==> config.mk <==
export PLATFORM = ihp-sg13g2
export DESIGN_NAME = bs_gnrtr_rr_n_arbtr
export DESIGN_NICKNAME = d
export VERILOG_FILES = /design/src/rtl/bs_gnrtr_rr_n_arbtr.sv
export SDC_FILE = /design/constraint.sdc
export NUM_CORES = 1
export LEC_CHECK = 0
export ABC_AREA = 1
export BUFFER_PORTS_ARGS = -buffer_cell sg13g2_buf_2
export CORE_MARGIN = 20
export CORE_UTILIZATION = 40
export CTS_BUF_LIST = sg13g2_buf_2
export DETAILED_ROUTE_END_ITERATION = 16
export PLACE_DENSITY = 0.79
export SLEW_MARGIN = 20
export SYNTH_ARGS = -nofsm -noshare
export SYNTH_HDL_FRONTEND = slang
export SYNTH_SLANG_ARGS = --single-unit
==> constraint.sdc <==
create_clock -name clk -period 2.09 [get_ports clk]
set_clock_uncertainty 0.15 [all_clocks]
set_input_delay 0.418 -clock clk [delete_from_list [all_inputs] [get_ports clk]]
set_output_delay 0.418 -clock clk [all_outputs]
set_load 0.05 [all_outputs]
==> src/rtl/bs_gnrtr_rr_n_arbtr.sv <==
// Multi-bus packet generator/arbiter: BITS independent buses, each with a round-robin
// IDLE/POP/PUSH FSM routing by destination ID. Optional broadcast via BS_BROADCAST_EN.
module bs_gnrtr_rr_n_arbtr #(
  parameter int          BITS      = 1,
  parameter int          DRVRS     = 4,
  parameter int          PCKG_SZ   = 16,
  parameter logic [7:0]  BROADCAST = 8'hFF
) (
  input  logic                                   clk,
  input  logic                                   reset,
  input  logic [BITS-1:0][DRVRS-1:0]             pndng,
  input  logic [BITS-1:0][DRVRS-1:0][PCKG_SZ-1:0] D_pop,
  output logic [BITS-1:0][DRVRS-1:0]             pop,
  output logic [BITS-1:0][DRVRS-1:0]             push,
  output logic [BITS-1:0][PCKG_SZ-1:0]           D_push,
  output logic [15:0]                            drop_cnt
);

  localparam int IW = (DRVRS > 1) ? $clog2(DRVRS) : 1;

  typedef enum logic [1:0] {IDLE, POP, PUSH} state_t;

  logic [BITS-1:0] drop;

  genvar gi;
  generate
    for (gi = 0; gi < BITS; gi++) begin : g_bus
      state_t             state_reg, state_next;
      logic [IW-1:0]      rr_ptr_reg, rr_ptr_next;
      logic [IW-1:0]      src_reg, src_next;
      logic [PCKG_SZ-1:0] pkt_reg, pkt_next;
      logic [PCKG_SZ-1:0] d_push_reg, d_push_next;
      logic [DRVRS-1:0]   pop_reg, pop_next;
      logic [DRVRS-1:0]   push_reg, push_next;
      logic [IW-1:0]      sel;
      logic               sel_vld;
      logic [IW:0]        idx;
      logic [7:0]         dst;
      logic               bus_drop;

      // First requester at or after rr_ptr, wrapping modulo DRVRS.
      always_comb begin
        sel     = '0;
        sel_vld = 1'b0;
        idx     = '0;
        for (int i = 0; i < DRVRS; i++) begin
          idx = {1'b0, rr_ptr_reg} + (IW+1)'(i);
          if (idx >= (IW+1)'(DRVRS))
            idx = idx - (IW+1)'(DRVRS);
          if (!sel_vld && pndng[gi][idx[IW-1:0]]) begin
            sel     = idx[IW-1:0];
            sel_vld = 1'b1;
          end
        end
      end

      assign dst = pkt_reg[PCKG_SZ-1 -: 8];

      always_comb begin
        state_next  = state_reg;
        rr_ptr_next = rr_ptr_reg;
        src_next    = src_reg;
        pkt_next    = pkt_reg;
        d_push_next = d_push_reg;
        pop_next    = '0;
        push_next   = '0;
        bus_drop    = 1'b0;
        case (state_reg)
          IDLE: begin
            if (sel_vld) begin
              src_next   = sel;
              pkt_next   = D_pop[gi][sel];
              state_next = POP;
            end
          end
          POP: begin
            pop_next    = DRVRS'(1) << src_reg;
            rr_ptr_next = (src_reg == IW'(DRVRS-1)) ? '0 : src_reg + 1'b1;
            state_next  = PUSH;
          end
          PUSH: begin
            d_push_next = pkt_reg;
            if (int'(dst) < DRVRS) begin
              push_next = DRVRS'(1) << dst;
            end else if (dst == BROADCAST) begin
`ifdef BS_BROADCAST_EN
              push_next = ~(DRVRS'(1) << src_reg);
`else
              bus_drop  = 1'b1;
`endif
            end else begin
              bus_drop = 1'b1;
            end
            state_next = IDLE;
          end
          default: state_next = IDLE;
        endcase
      end

      always_ff @(posedge clk or posedge reset) begin
        if (reset) begin
          state_reg  <= IDLE;
          rr_ptr_reg <= '0;
          src_reg    <= '0;
          pkt_reg    <= '0;
          d_push_reg <= '0;
          pop_reg    <= '0;
          push_reg   <= '0;
        end else begin
          state_reg  <= state_next;
          rr_ptr_reg <= rr_ptr_next;
          src_reg    <= src_next;
          pkt_reg    <= pkt_next;
          d_push_reg <= d_push_next;
          pop_reg    <= pop_next;
          push_reg   <= push_next;
        end
      end

      assign pop[gi]    = pop_reg;
      assign push[gi]   = push_reg;
      assign D_push[gi] = d_push_reg;
      assign drop[gi]   = bus_drop;
    end
  endgenerate

  // Several buses may drop in one cycle; add them all, then clamp.
  logic [17:0] ndrop;
  logic [17:0] drop_sum;
  logic [15:0] drop_cnt_reg, drop_cnt_next;

  always_comb begin
    ndrop = '0;
    for (int i = 0; i < BITS; i++)
      ndrop = ndrop + 18'(drop[i]);
    drop_sum      = 18'(drop_cnt_reg) + ndrop;
    drop_cnt_next = (drop_sum > 18'h0FFFF) ? 16'hFFFF : drop_sum[15:0];
  end

  always_ff @(posedge clk or posedge reset) begin
    if (reset)
      drop_cnt_reg <= '0;
    else
      drop_cnt_reg <= drop_cnt_next;
  end

  assign drop_cnt = drop_cnt_reg;

endmodule

==> summary.txt, run 1 <==
Floorplan
  – Top Ports: 110
  – Row count: 30
  – Well tap count: 0
  – Die ar.: 25300 um^2
  – Initial Utilization: 0.421
  – Core Area: 13400 um^2
  – Die X: 159 um
  – Die Span Y: 159 um

Pwr
  – Total Power: 5110 uW
  – Static Leak: 0.436 uW
  – Pwr Density: 727 nW/um^2
  – VDD IR max: 8.38 mV

Min path
  – Worst min path class: reg -> reg

Timing
  – Slew headroom: 0.913
  – Worst slew pin tran: 0.219 ns
  – Post-layout min period: 1.96 ns
  – Setup_tns: 0 ns
  – Fmax: 0.511 GHz
  – Max-fanout violation count: 1
  – Fin crit share: 0.937
  – Final setup vio count: 0
  – Hold Fails Final Rpt: 0
  – Slew Limit Fails: 0

Routing
  – DRC violations left: 0
  – Drt pass-1 iters: 4
  – Final WL: 12000 um
  – Detailed-route wire length per cell: 23.1 um
  – Post-DRT Antenna Nets: 0
  – Routed vias: 2744
  – Vias per cell: 5.29
  – DRT iter0 DRCs: 98

Clock tree
  – Num CTS Buffers: 17
  – CTS H-Tree Depth: 4
  – Clk Latency, worst-skew pair: 0.32 ns
  – Root Buffer: buf_2
  – Hold buffer count at cts: 0
  – CTS tree: done
  – Sink Count: 62
  – Worst-path clk slew: 0.05 ns
  – CTS Buffer Depth: 2

Outcome
  – Failing checks: fanout limit
  – Status: complete, but fails checks

Synthesis
  – Syn avg cell area: 15.6 um^2
  – Post-Syn Instances: 364
  – Syn. warnings: 1
  – Syn Nets: 434
  – Sequential area share after synthesis: 0.536
  – Register bit total from synthesis: 62
  – Post-Syn Area: 5670 um^2
  – Synth unique cells: 23

Layout
  – Synthesis-to-finish area growth: 23.9%
  – Ant diodes: 0
  – Count of nets after finishing: 589
  – Fraction of layout cells with a size suffix above 1: 0.279
  – Fin cells: 519
  – Core Util, Final: 0.522
  – Finished Cell Area: 7020 um^2

Placement
  – IO buf count: 109
  – Placed Instances: 497
  – Post-DP HPWL: 9940 um
  – GP Congestion: 0.602
  – Placed cell area: 6810 um^2

Setup path
  – CP arrival: 2.00 ns
  – CP startpoint kind: register
  – Worst Path Required: 2.13 ns
  – CP Class: reg -> reg
  – Crit end category: register
  – Critical path fanouts, max: 8

Global routing
  – First-pass GRT wire length: 17900 um
  – Largest net degree at the start of global routing: 17
  – GRT Residual Overflow: 0
  – Vias in the first global route: 2847
  – GRT Total Usage: 0.0638
  – Antenna violations before repair: 0

Run
  – Max Cap Viol: 0
## where the power goes
group | switching (uW) | internal [uW]
logic | 1490 | 799
registers | 161 | 2250
clock network | 249 | 160
## layout make-up
cell class	count	area, um^2
fill	789	6420
inverter	44	245
clock buffer	17	154
clock inverter	2	10.9
sequential	62	3040
timing repair buffer	149	1300
multi-input combinational	245	2270
## synth_stat cells, drive strengths merged
master | n | area share
inv | 44 | 0.043
mux2 | 9 | 0.029
o21ai | 41 | 0.066
nand2 | 44 | 0.056
dfrbpq | 62 | 0.54
nor4 | 2 | 0.0038
a21oi | 25 | 0.040
buf | 13 | 0.021
nand3 | 24 | 0.038
a21o | 1 | 0.0022
xnor2 | 12 | 0.031
nand2b | 35 | 0.056
nand4 | 3 | 0.0058
nor3 | 9 | 0.018
and2 | 2 | 0.0032
or3 | 1 | 0.0022
nor2b | 3 | 0.0048
nor2 | 34 | 0.044
## through the flow
| stage | setup slack [ns] | hold WS (ns) |
|---|---|---|
| finish | 0.132 | 0.127 |
| global route | -0.00302 | 0.106 |
| CTS | 0.109 | 0.126 |
| detailed placement | 0.0583 | 0.111 |
| global placement | 0.107 | 0.112 |
| floorplan | 0.0271 | 0.0948 |
## cell families after synthesis
family                    after synthesis  synth area share
muxes                                   9            0.0288
xor gates and xnor gates               12            0.0307
and+or+nand+nor                       157             0.233
DFF                                    62             0.536
buffers and inverters                  57            0.0634
AOI/OAI and AO/OA                      67             0.108
## critical path, cell delays in order (launching register included)
cell,delay [ns]
dfrbpq_2,0.21
inv_1,0.06
nand3_1,0.06
nand4_1,0.19
nor3_2,0.16
nand4_1,0.16
nor3_2,0.14
nand4_1,0.18
nor3_2,0.16
nand3_1,0.16
buf_2,0.15
nand2_1,0.04
## path summary, 6_finish.rpt
| check | startpoint | to | slack [ns] | cells past startpoint |
|---|---|---|---|---|
| worst max-delay path | g_bus[0].pkt_reg[10]$_DFFE_PP0P_ | drop_cnt[9]$_DFF_PP0_ | 0.13 | 11 |
| worst min-delay path | g_bus[0].src_reg[1]$_DFFE_PP0P_ | pop[0]$_DFF_PP0_ | 0.13 | 1 |
| worst max register to register | g_bus[0].pkt_reg[10]$_DFFE_PP0P_ | drop_cnt[9]$_DFF_PP0_ | 0.13 | 11 |
| worst min register to register | g_bus[0].src_reg[1]$_DFFE_PP0P_ | pop[0]$_DFF_PP0_ | 0.13 | 1 |
| max in group asynchronous | reset | g_bus[0].pkt_reg[8]$_DFFE_PP0P_ | 1.04 | 4 |
| min in group asynchronous | reset | drop_cnt[13]$_DFF_PP0_ | 0.29 | 2 |
## routing by layer
| layer | vias to the layer above | GRT usage | routed length [um] |
|---|---|---|---|
| Metal5 | - | 0 | 13 |
| Metal4 | 2 | 0 | 189 |
| Metal2 | 1162 | 0.142 | 5730 |
| Metal3 | 44 | 0.116 | 6070 |
| Metal1 | 1536 | - | - |
## cell usage in the layout, fill, tap and decap left out, drive strengths merged
master  count
nor2b       3
nor4        2
mux2        9
nand2b     35
a21oi      25
nand2      44
dfrbpq     62
o21ai      41
nand4       3
a21o        1
nand3      24
nor2       34
nor3        9
buf       166
xnor2      12
and2        2
inv        46
or3         1
## what timing repair did
| action | CTS | global route |
|---|---|---|
| endpoints found under the hold margin | 0 | 0 |
| setup buffers | 0 | 3 |
| resized for setup | 0 | 10 |
| setup endpoints to repair | 0 | 29 |
(Power assumes the default switching activity.)
==> run 2, diff against run 1 <==
- REMOVE_ABC_BUFFERS: not set -> 1
==> summary.txt, run 2 (synthesis gave the netlist of run 1 again) <==
Timing
  – Setup_tns: 0 ns (unchanged)
  – Hold Fails Final Rpt: 0 (unchanged)
  – Slew Limit Fails: 0 (unchanged)
  – Slew headroom: 0.907 (was 0.913)
  – Max-fanout violation count: 1 (unchanged)
  – Final worst slack: 0.182 ns (was 0.132 ns)
  – Post-layout min period: 1.91 ns (was 1.96 ns)
  – Worst slew pin tran: 0.233 ns (was 0.219 ns)
  – Fmax: 0.524 GHz (was 0.511 GHz)
  – Final setup vio count: 0 (unchanged)
  – Fin crit share: 0.913 (was 0.937)

Routing
  – Post-DRT Antenna Nets: 0 (unchanged)
  – WL Metal4: 252 um (was 189 um)
  – Final WL: 12800 um (was 12000 um)
  – Detailed-route wire length per cell: 24.4 um (was 23.1 um)
  – Routed vias: 2887 (was 2744)
  – Metal3 wire len: 5950 um (was 6070 um)
  – Vias per cell: 5.51 (was 5.29)
  – Drt pass-1 iters: 4 (unchanged)
  – DRC violations left: 0 (unchanged)
  – Wire length on Metal2: 6600 um (was 5730 um)
  – DRT iter0 DRCs: 144 (was 98)

Setup path
  – Crit end category: register (unchanged)
  – Worst Path Required: 2.15 ns (was 2.13 ns)
  – Critical path fanouts, max: 8 (unchanged)
  – Crit path depth: 11 (unchanged)
  – Cell at the slowest stage of the critical path: dfrbpq_1 (was dfrbpq_2)
  – CP arrival: 1.97 ns (was 2.00 ns)
  – CP Class: reg -> reg (unchanged)
  – Crit path buffers/inverters: 2 (unchanged)
  – Worst reg2reg path depth: 11 (unchanged)
  – Crit path cell chain: inv_1, nand3_1, nand4_1, nor3_2, nand4_1, nor3_2, nand4_1, nor3_2, nand3_1, buf_2, nand2_1 (unchanged)
  – CP max stage delay: 0.23 ns (was 0.21 ns)
  – CP startpoint kind: register (unchanged)
  – Delay-heaviest family, CP: simple AND/OR/NAND/NOR gates (unchanged)

Min path
  – Worst min path class: reg -> reg (unchanged)
  – Hold depth: 1 (unchanged)

Floorplan
  – Die ar.: 25300 um^2 (unchanged)
  – Initial Utilization: 0.421 (unchanged)
  – Core Area: 13400 um^2 (unchanged)
  – Top Ports: 110 (unchanged)
  – Die X: 159 um (unchanged)
  – Die Span Y: 159 um (unchanged)
  – Row count: 30 (unchanged)
  – Well tap count: 0 (unchanged)

Layout
  – Fraction of layout cells with a size suffix above 1: 0.275 (was 0.279)
  – Count of nets after finishing: 594 (was 589)
  – Ant diodes: 0 (unchanged)
  – Commonest non-fill, non-tap cell in the layout: buf_2 (unchanged)
  – Fillers: 794 (was 789)
  – Most frequent cells in the layout: buf_2 (136), dfrbpq_1 (62), inv_1 (44), nand2_1 (44), o21ai_1 (41) (was buf_2 (135), dfrbpq_1 (60), nand2_1 (44))
  – Fin cells: 524 (was 519)
  – Synthesis-to-finish area growth: 24.8% (was 23.9%)

Clock tree
  – Worst-path clk slew: 0.05 ns (about the same)
  – Num CTS Buffers: 17 (unchanged)
  – Root Buffer: buf_2 (unchanged)
  – Sink Count: 62 (unchanged)
  – CTS Buffer Depth: 2 (unchanged)
  – CTS H-Tree Depth: 4 (unchanged)
  – Clk Latency, worst-skew pair: 0.33 ns (was 0.32 ns)
  – CTS tree: done (unchanged)

Placement
  – IO buf count: 109 (unchanged)
  – Post-DP HPWL: 10400 um (was 9940 um)
  – GP Congestion: 0.578 (was 0.602)
  – DP Worst Slack: 0.0756 ns (was 0.0583 ns)
  – Placed Instances: 498 (was 497)

Global routing
  – GRT Total Usage: 0.0683 (was 0.0638)
  – Largest net degree at the start of global routing: 17 (unchanged)
  – Vias in the first global route: 2899 (was 2847)
  – GRT Residual Overflow: 0 (unchanged)
  – Antenna violations before repair: 0 (unchanged)
  – First-pass GRT wire length: 19200 um (was 17900 um)

Pwr
  – Static Leak: 0.432 uW (was 0.436 uW)
  – Pwr Density: 737 nW/um^2 (was 727 nW/um^2)
  – Total Power: 5210 uW (was 5110 uW)
  – VDD IR max: 8.89 mV (was 8.38 mV)

Outcome
  – Failing checks: fanout limit (unchanged)
  – Status: complete, but fails checks (unchanged)

Run
  – Max Cap Viol: 0 (unchanged)
run 2: worst paths after layout:
kind	start	end	slack [ns]
max reg2reg	g_bus[0].pkt_reg[10]$_DFFE_PP0P_	drop_cnt[3]$_DFF_PP0_	0.18
min in group asynchronous	reset	D_push[1]$_DFFE_PP0P_	0.25
min reg2reg	g_bus[0].src_reg[1]$_DFFE_PP0P_	pop[0]$_DFF_PP0_	0.14
min	g_bus[0].src_reg[1]$_DFFE_PP0P_	pop[0]$_DFF_PP0_	0.14
max	g_bus[0].pkt_reg[10]$_DFFE_PP0P_	drop_cnt[3]$_DFF_PP0_	0.18
max in group asynchronous	reset	g_bus[0].pkt_reg[10]$_DFFE_PP0P_	1.05
run 2: layout make-up:
type / instances / area [um^2] / share of cell area
Multi-Input combinational cell: 245 / 2270 / 0.322
Inverter: 44 / 243 / 0.0344
Sequential cell: 62 / 3040 / 0.430
Timing Repair Buffer: 154 / 1350 / 0.191
Clock buffer: 17 / 154 / 0.0218
Clock inverter: 2 / 10.9 / 0.00154
run 2: report_power, final:
part,total (uW),switching (uW),internal (uW)
clock network,414,254,160
logic,2380,1530,849
registers,2410,169,2250
run 2: timing repair:
item	CTS	global route
resized for setup	0	8
setup buffers	0	7
hold endpoints to repair	0	0
setup endpoints to repair	0	28
hold buffers	0	0
run 2: per-stage QoR:
stage	instance area, um^2	util	hold slack, ns
5_1_grt	7070	0.526	0.109
3_5_place_dp	6840	0.509	0.116
6_report	7070	0.526	0.137
3_3_place_gp	6840	0.509	0.103
2_1_floorplan	5550	-	0.0948
4_1_cts	7000	0.521	0.130
run 2: routing by layer:
layer   vias to the layer above  global-route usage  part of all wire
Metal5                        -                   0                 0
Metal3                       60               0.113              0.46
Metal1                     1542                   -                 -
Metal2                     1285               0.166              0.52
Metal4                        0            0.000712             0.020
==> run 3, diff against run 2 <==
- BUFFER_PORTS_ARGS: -buffer_cell sg13g2_buf_2 -> -buffer_cell sg13g2_buf_4
==> summary.txt, run 3 (synthesis gave the netlist of run 1 again) <==
Placement
  – Placed Instances: 502 (was 498)
  – IO buf count: 109 (unchanged)
  – Placed cell area: 7440 um^2 (was 6840 um^2)
  – Post-DP HPWL: 10700 um (was 10400 um)
  – GP Congestion: 0.558 (was 0.578)
  – DP Worst Slack: 0.0149 ns (was 0.0756 ns)

Setup path
  – Crit end category: register (unchanged)
  – Delay-heaviest family, CP: simple AND/OR/NAND/NOR gates (unchanged)
  – CP startpoint kind: register (unchanged)
  – Cell at the slowest stage of the critical path: nand4_1 (was dfrbpq_1)
  – Crit path depth: 11 (unchanged)
  – Worst R2R Setup Slack: 0.05 ns (was 0.18 ns)
  – Reg-to-reg startpoint: g_bus[0].pkt_reg[12]$_DFFE_PP0P_ (was g_bus[0].pkt_reg[10]$_DFFE_PP0P_)
  – Crit path buffers/inverters: 1 (was 2)
  – R2r endpoint: drop_cnt[1]$_DFF_PP0_ (was drop_cnt[3]$_DFF_PP0_)
  – CP most frequent cell: nor3_2
  – CP Class: reg -> reg (unchanged)
  – Worst reg2reg path depth: 11 (unchanged)
  – Critical path fanouts, max: 4 (was 8)
  – CP max stage delay: 0.21 ns (was 0.23 ns)
  – Crit path cell chain: nor3_2, nand3_1, nand4_1, nor3_2, nand4_1, nor3_2, nand4_1, nor3_2, nand3_1, buf_1, nand2_1 (was inv_1, nand3_1, nand4_1, nor3_2, nand4_1, nor3_2, nand4_1, nor3_2, nand3_1, buf_2, nand2_1)
  – Worst Path Required: 2.13 ns (was 2.15 ns)
  – CP arrival: 2.08 ns (was 1.97 ns)

Global routing
  – GRT Total Usage: 0.0702 (was 0.0683)
  – Largest net degree at the start of global routing: 17 (unchanged)
  – Antenna violations before repair: 0 (unchanged)
  – First-pass GRT wire length: 20000 um (was 19200 um)
  – Vias in the first global route: 2943 (was 2899)
  – GRT Residual Overflow: 0 (unchanged)

Clock tree
  – Hold buffer count at cts: 0 (unchanged)
  – CTS H-Tree Depth: 4 (unchanged)
  – Worst-path clk slew: 0.06 ns (was 0.05 ns)
  – Num CTS Buffers: 17 (unchanged)
  – Sink Count: 62 (unchanged)
  – Clk Latency, worst-skew pair: 0.31 ns (was 0.33 ns)
  – CTS Buffer Depth: 2 (unchanged)
  – CTS tree: done (unchanged)
  – Root Buffer: buf_2 (unchanged)

Timing
  – Setup_tns: 0 ns (unchanged)
  – Final setup vio count: 0 (unchanged)
  – Slew headroom: 0.901 (was 0.907)
  – Final hold slack: 0.131 ns (was 0.137 ns)
  – Fin crit share: 0.975 (was 0.913)
  – Fmax: 0.491 GHz (was 0.524 GHz)
  – Hold Fails Final Rpt: 0 (unchanged)
  – Post-layout min period: 2.04 ns (was 1.91 ns)
  – Final worst slack: 0.0529 ns (was 0.182 ns)
  – Slew Limit Fails: 0 (unchanged)
  – Worst slew pin tran: 0.248 ns (was 0.233 ns)
  – Max-fanout violation count: 1 (unchanged)

Pwr
  – Combinational Power Share: 0.469 (was 0.457)
  – Switching part of the total power: 0.372 (was 0.375)
  – Sequential power share: 0.454 (was 0.463)
  – Pwr Density: 694 nW/um^2 (was 737 nW/um^2)
  – VDD IR max: 9.42 mV (was 8.89 mV)
  – Pint: 3350 uW (was 3250 uW)
  – Static Leak: 0.410 uW (was 0.432 uW)
  – Clock network fraction of total power: 0.077 (was 0.080)
  – Net Sw Power: 1990 uW (was 1960 uW)

Layout
  – Commonest non-fill, non-tap cell in the layout: buf_4 (was buf_2)
  – Most frequent cells in the layout: buf_4 (110), dfrbpq_1 (57), buf_1 (45) (was buf_2 (136), dfrbpq_1 (62), inv_1 (44), nand2_1 (44), o21ai_1 (41))
  – Finished Cell Area: 7690 um^2 (was 7070 um^2)
  – Synthesis-to-finish area growth: 35.8% (was 24.8%)
  – Ant diodes: 0 (unchanged)
  – Fin cells: 529 (was 524)
  – Fraction of layout cells with a size suffix above 1: 0.272 (was 0.275)
  – Count of nets after finishing: 599 (was 594)

Routing
  – DRC violations left: 0 (unchanged)
  – Final WL: 13000 um (was 12800 um)
  – Wire length on Metal2: 6640 um (was 6600 um)
  – Post-DRT Antenna Nets: 0 (unchanged)
  – Drt pass-1 iters: 5 (was 4)
  – Routed vias: 2917 (was 2887)
  – Vias per cell: 5.51 (about the same)
  – WL Metal4: 281 um (was 252 um)
  – Detailed-route wire length per cell: 24.6 um (was 24.4 um)
  – Metal3 wire len: 6100 um (was 5950 um)
  – DRT iter0 DRCs: 107 (was 144)

Floorplan
  – Row count: 30 (unchanged)
  – Initial Utilization: 0.421 (unchanged)
  – Die Span Y: 159 um (unchanged)
  – Top Ports: 110 (unchanged)
  – Die ar.: 25300 um^2 (unchanged)
  – Well tap count: 0 (unchanged)
  – Core Area: 13400 um^2 (unchanged)
  – Die X: 159 um (unchanged)

Min path
  – Worst min-delay path startpoint: g_bus[0].src_reg[1]$_DFFE_PP0P_ (unchanged)
  – Hold depth: 1 (unchanged)
  – Hold Path Sink: pop[0]$_DFF_PP0_ (unchanged)
  – Worst min path class: reg -> reg (unchanged)

Run
  – Max Cap Viol: 0 (unchanged)

Outcome
  – Status: complete, but fails checks (unchanged)
  – Failing checks: fanout limit (unchanged)
run 3: cell types whose count changed in the layout (fill, tap and decap cells not counted):
cell and delta:
buf_2 -115, buf_4 +110, buf_1 +11, dfrbpq_1 -5, dfrbpq_2 +5, buf_8 -1, nand2_1 -1, nand2_2 +1
nor2_1 +1, nor2_2 -1, nor3_1 -1, nor3_2 +1
run 3: how the worst max path moves through the flow:
stage                                startpoint                              end  slack, ns
2_1_floorplan                          pndng[3]  g_bus[0].pkt_reg[9]$_DFFE_PP0P_      -0.36
3_3_place_gp                           pndng[3]  g_bus[0].pkt_reg[0]$_DFFE_PP0P_       0.14
3_5_place_dp   g_bus[0].pkt_reg[10]$_DFFE_PP0P_            drop_cnt[3]$_DFF_PP0_       0.01
4_1_cts        g_bus[0].pkt_reg[10]$_DFFE_PP0P_            drop_cnt[8]$_DFF_PP0_       0.05
5_1_grt        g_bus[0].pkt_reg[11]$_DFFE_PP0P_            drop_cnt[8]$_DFF_PP0_      -0.08
6_report       g_bus[0].pkt_reg[12]$_DFFE_PP0P_            drop_cnt[1]$_DFF_PP0_       0.05
run 3: stage by stage:
stage               utilization  power [uW]
floorplan                     -        3960
global placement          0.553        4840
detailed placement        0.553        4920
CTS                       0.566        5330
global route              0.572        5690
finish                    0.572        5340
run 3: metal layers:
layer   vias to the layer above  track usage  part of all wire
Metal1                     1561            -                 -
Metal2                     1275        0.171              0.51
Metal3                       77        0.116              0.47
Metal4                        4            0             0.022
Metal5                        -            0           0.00054
run 3: power groups by stage:
stage	Clock [uW]	Sequential, uW	Combinational, uW
finish	413	2430	2500
floorplan	0	2760	1200
CTS	424	2420	2490
detailed placement	0	2440	2480
global placement	0	2430	2410
global route	466	2450	2770
run 3: worst register-to-register path, stage delays in order (launching register included):
cell and delay, ns:
dfrbpq_2 0.20, nor3_2 0.04, nand3_1 0.06, nand4_1 0.19, nor3_2 0.18, nand4_1 0.21, nor3_2 0.16, nand4_1 0.19
nor3_2 0.13, nand3_1 0.21, buf_1 0.15, nand2_1 0.05
run 3: timing repair:
| item | in CTS | in global routing |
|---|---|---|
| pin swaps | 0 | 8 |
| gates resized for setup | 0 | 12 |
| setup buffers | 1 | 7 |
| endpoints found under the setup margin | 8 | 16 |
run 3: final cells by class:
type | count | area, um^2
multi-input cells | 245 | 2280
flip-flops and latches | 62 | 3050
fillers | 745 | 5750
clock buffers | 17 | 154
inverters | 44 | 243
repair buffers | 159 | 1960
clock inverters | 2 | 10.9
